[src/rtl/mix_pkg.sv]
// mix_pkg: constants and types shared by the mix encoder and decoder
// Provides the word count, block type, per-word multipliers K, offsets C and their mod-2^32 inverses KINV.
package mix_pkg;
  localparam int WORDS = 8;
  typedef logic [WORDS-1:0][31:0] block_t;
  typedef enum logic [1:0] {IDLE, RUN, DONE} dec_state_t;
  // Newton iteration for an odd k: x=k is exact to 3 bits, each step doubles that (3,6,12,24,48)
  function automatic logic [31:0] inv32(input logic [31:0] k);
    logic [31:0] x;
    x = k;
    for (int n = 0; n < 4; n++) x = x * (32'd2 - k * x);
    return x;
  endfunction
  localparam logic [31:0] K [WORDS] = '{32'd3, 32'd5, 32'd7, 32'd11, 32'd13, 32'd17, 32'd19, 32'd23};
  localparam logic [31:0] C [WORDS] = '{32'd3, 32'd5, 32'd7, 32'd11, 32'd13, 32'd17, 32'd19, 32'd23};
  localparam logic [31:0] KINV [WORDS] = '{inv32(32'd3), inv32(32'd5), inv32(32'd7), inv32(32'd11),
                                           inv32(32'd13), inv32(32'd17), inv32(32'd19), inv32(32'd23)};
endpackage

[src/rtl/mix_dec_if.sv]
// mix_dec_if: valid/ready block bus into and out of the decoder
// in_valid/in_ready/in_data: encoded block in; out_valid/out_ready/out_data: decoded block out.
interface mix_dec_if;
  import mix_pkg::*;
  logic in_valid, in_ready, out_valid, out_ready;
  block_t in_data, out_data;
  modport master(output in_valid, in_data, out_ready, input in_ready, out_valid, out_data);
  modport slave(input in_valid, in_data, out_ready, output in_ready, out_valid, out_data);
endinterface

[src/rtl/mix_dec_stage.sv]
// mix_dec_stage: one combinational inverse stage on a block
// stage: 0=C', 1=B', 2=A'; d: block before the stage; q: block after it.
module mix_dec_stage import mix_pkg::*; (
  input  logic [1:0] stage,
  input  block_t     d,
  output block_t     q
);
  // B' and A' update in place so each step sees the words already rewritten before it
  always_comb begin
    q = d;
    if (stage == 2'd0)
      for (int i = 0; i < WORDS; i++) q[3'(i)] = (q[3'(i)] - C[i]) * KINV[i];
    else if (stage == 2'd1)
      for (int i = WORDS - 1; i >= 0; i--) q[3'(i)] = q[3'(i)] ^ (q[3'(i + 3)] << 16);
    else
      for (int i = WORDS - 1; i >= 0; i--) q[3'(i)] = q[3'(i)] - q[3'(i + 7)] + q[3'(i + 6)];
  end
endmodule

[src/rtl/mix_dec.sv]
// mix_dec: iterative inverse-mixing decoder, one stage per clock, ROUNDS rounds per block
// clk: clock; rst_n: async active-low reset; bus: slave side of the in/out valid-ready block handshake.
module mix_dec import mix_pkg::*; #(
  parameter int ROUNDS = 4
) (
  input logic      clk,
  input logic      rst_n,
  mix_dec_if.slave bus
);
  dec_state_t state, nxt;
  logic [1:0] stage;
  logic [3:0] round;
  block_t data, stg_q;
  logic accept, last;
  mix_dec_stage u_stage (.stage(stage), .d(data), .q(stg_q));
  // in_ready is gated by rst_n so it stays low for the whole time reset is held
  always_comb begin
    bus.in_ready = rst_n && state == IDLE;
    bus.out_valid = state == DONE;
    bus.out_data = data;
    accept = state == IDLE && bus.in_valid;
    last = state == RUN && stage == 2'd2 && round == 4'(ROUNDS - 1);
    nxt = state == IDLE ? (accept ? RUN : IDLE) :
          state == RUN  ? (last ? DONE : RUN) :
          (bus.out_ready ? IDLE : DONE);
  end
  always_ff @(posedge clk or negedge rst_n)
    if (!rst_n) state <= IDLE;
    else state <= nxt;
  always_ff @(posedge clk or negedge rst_n)
    if (!rst_n) begin
      data <= '0;
      stage <= '0;
      round <= '0;
    end else if (accept) begin
      data <= bus.in_data;
      stage <= '0;
      round <= '0;
    end else if (state == RUN) begin
      data <= stg_q;
      stage <= stage == 2'd2 ? 2'd0 : stage + 2'd1;
      round <= stage == 2'd2 ? round + 4'd1 : round;
    end
endmodule

[src/flat_wrapper.sv]
// flat-port wrapper written by rule: the top's interface ports become plain ports
module mix_dec_flat import mix_pkg::*;
#(
  parameter int ROUNDS = 4
)
  (clk, rst_n, bus_in_valid, bus_in_data, bus_out_ready, bus_in_ready, bus_out_valid, bus_out_data);
  mix_dec_if bus_i ();
  input logic clk;
  input logic rst_n;
  input wire logic [$bits(bus_i.in_valid)-1:0] bus_in_valid;
  input wire logic [$bits(bus_i.in_data)-1:0] bus_in_data;
  input wire logic [$bits(bus_i.out_ready)-1:0] bus_out_ready;
  output wire logic [$bits(bus_i.in_ready)-1:0] bus_in_ready;
  output wire logic [$bits(bus_i.out_valid)-1:0] bus_out_valid;
  output wire logic [$bits(bus_i.out_data)-1:0] bus_out_data;
  assign bus_i.in_valid = bus_in_valid;
  assign bus_i.in_data = bus_in_data;
  assign bus_i.out_ready = bus_out_ready;
  assign bus_in_ready = bus_i.in_ready;
  assign bus_out_valid = bus_i.out_valid;
  assign bus_out_data = bus_i.out_data;
  mix_dec #(.ROUNDS(ROUNDS)) u_core (.clk(clk), .rst_n(rst_n), .bus(bus_i));
endmodule
[config.mk]
export PLATFORM = asap7
export DESIGN_NAME = mix_dec_flat
export DESIGN_NICKNAME = d
export VERILOG_FILES = /design/src/rtl/mix_pkg.sv /design/src/rtl/mix_dec_if.sv /design/src/rtl/mix_dec_stage.sv /design/src/rtl/mix_dec.sv /design/src/flat_wrapper.sv
export SDC_FILE = /design/constraint.sdc
export NUM_CORES = 2
export LEC_CHECK = 0
export BUFFER_PORTS_ARGS = -buffer_cell BUFx2_ASAP7_75t_R
export CAP_MARGIN = 20
export CORE_ASPECT_RATIO = 1.1
export CORE_MARGIN = 2
export CORE_UTILIZATION = 30
export CORNER = BC
export CTS_CLUSTER_SIZE = 30
export DETAILED_ROUTE_END_ITERATION = 7
export GPL_TIMING_DRIVEN = 1
export PLACE_DENSITY = 0.59
export SYNTH_ARGS = -nofsm -noshare
export SYNTH_HDL_FRONTEND = slang
export SYNTH_SLANG_ARGS = --single-unit
[constraint.sdc]
# times in ps, capacitances in fF
create_clock -name clk -period 1090 [get_ports clk]
set_input_delay 109 -clock clk [delete_from_list [all_inputs] [get_ports clk]]
set_output_delay 109 -clock clk [all_outputs]
set_load 3 [all_outputs]
==> results.cfg <==
[run_status]
outcome = finished with violations
violations = max-slew violations

[route]
vias = 59500
drt_iter0_drc = 1537
totalWireLength_mm = 26.5
wl_per_cell_um = 3.62
firstDrtPassIters = 5
viasPerCell = 8.11
ant_nets = 0
drc = 0

[synth]
synth_largest_area_cell = FAx1
ys_ff_latch = 264
synth_most_common_cell = INVx1
synth-async-reset-ratio_pct = 100
synthTopCellsByCount = 1161 x INVx1, 773 x FAx1, 770 x XNOR2x2
synth_area_leaders = FAx1 20%, XNOR2x2 16%, DFFASRHQNx1 13%
yosysWarnings = 1
synth-seq-area-share_pct = 12.9
ys.flop_type = DFFASRHQNx1
syn_area_per_cell_um2 = 0.125
syn-cell-area_um2 = 779
syn_inst = 6215
synthDistinctLibCells = 61
synth_top_area_share_pct = 20.3

[worst_setup_path]
worst-path-buf-inv = 3
cp-end-kind = register
critical_path_depth = 37
worstSetupPathType = reg2reg
critPathLaunchType = register
slowest_stage = DFFASRHQNx1
r2r_cells = 37
critical-path-top-delay-family = XOR/XNOR gates
worstPathRequired_ps = 1137
crit_top_cell = XNOR2x2
crit_arrival_ps = 1084
path_max_fanout = 6
max_stage_delay_ps = 67

[floorplan]
core-area_mm2 = 0.00258
io_pins = 518
dieArea_mm2 = 0.00302
die_h_um = 57.4
rows = 197
start_util_pct = 30.2
die_w_um = 52.6

[placement]
dp_hpwl_mm = 22.4
gp_congestion = 0.649
io_buffers = 517
post-place-ws_ps = 67.0

[cells_and_area]
nets = 7862
antenna_cells = 0
drive_above_1_share_pct = 42.5
area.growth.synth_to_final_pct = 8.03

[clock_network]
clkTransAtPathRegs_ps = 15
post-cts-setup-buffers = 0
cts_root_buf = BUFx16f
htree_levels = 1
tritoncts = built
clock_latency_ps = 77
cts.sinks = 264
cts_buffers = 20
clk_path_buf_depth = 3
cts.hold.buffers_added = 0
cts_resized = 0

[sta]
rsz0062_at_grt = false
tightest_slew_ps = 325
setup_viol = 0
setup_tns_ps = 0
fmax_ghz = 0.964
final_hold_viol_count = 0
relSlewSlack_pct = -1.43
setup_ws_ps = 53.2
fin_crit_ps = 1037
fin_skew_ps = 18.2
fin_crit_sh_pct = 95.1
final_max_slew_viol_count = 15

[worst_hold_path]
hold_path.class = in2async

[grt]
grt_pass1_wl_mm = 36.8
track_usage_pct = 10.2
gr-total-overflow = 0
grt_max_degree = 118
grt_pass1_vias = 53100

[job]
drv_cap = 0
-- state kept, by name, indices dropped and copies added (netlist names) --
name	count
u_core.round	4
u_core.bus.out_data	256
u_core.stage	2
u_core.state	2
-- kinds of logic (layout without fill, tap and decap cells) --
kind of cell             count (synthesis)  after routing  share of synthesized area (%)
AO/OA/AOI/OAI                         1159           1159                           16.6
XOR/XNOR                              1117           1117                           23.1
adder cells (fa/ha/maj)                917            917                           22.7
buffers and inverters                 1402           1767                           8.91
flip-flops                             264            264                           12.9
other                                    1            264                        0.00562
AND/OR/NAND/NOR                       1355           1355                           15.9
-- worst paths after layout --
| path | start | end | slack (ps) |
|---|---|---|---|
| min reg2reg | u_core.bus.out_data[243] | u_core.bus.out_data[243] | 48 |
| max | u_core.bus.out_data[6] | u_core.bus.out_data[31] | 53 |
| max in group asynchronous | rst_n | u_core.bus.out_data[114] | 833 |
| min in group clk | u_core.bus.out_data[243] | u_core.bus.out_data[243] | 48 |
| min | rst_n | u_core.bus.out_data[171] | 33 |
| max reg2reg | u_core.bus.out_data[6] | u_core.bus.out_data[31] | 53 |
-- placed cells by master (no fill, tap or decap), types with 209 or more instances in the layout --
cell type,count
XOR2x2,322
AO21x1,447
INVx1,1161
FAx1,773
DFFASRHQNx1,264
TIEHIx1,264
BUFx2,518
XNOR2x2,770
NAND2x1,209
AND2x2,483
-- stage by stage --
step	hold slack [ps]	instances	area (um^2)	utilization (%)
floorplan	46.6	6478	790	-
global placement	47.4	7299	829	32.1
detailed placement	47.6	7299	829	32.1
CTS	17.7	7335	841	32.6
global route	26.4	7336	841	32.6
finish	32.5	7336	841	32.6
-- final cells by class --
| cell class | count | area, um^2 |
|---|---|---|
| timing repair buffer | 559 | 41.9 |
| inverter | 1172 | 51.5 |
| tie | 264 | 11.5 |
| fill | 12100 | 1740 |
| tap | 493 | 14.4 |
| multi-input combinational | 4548 | 609 |
| clock buffer | 24 | 9.21 |
| clock inverter | 12 | 3.15 |
| sequential | 264 | 100 |
-- metal layers --
layer  part of all wire, %  vias up  track usage (%)  wire length, um
M1                       -    19000                -                -
M2                      32    35000             21.1             8390
M3                      50     4663             21.8            13300
M4                      12      752             3.15             3120
M5                     6.3       16             3.52             1670
M6                   0.030        8                0                8
M7                   0.011        -                0                3
Power is left out: the tool's default activity adds up to more than one toggle a clock period on the data nets, which glitch-free logic cannot reach.
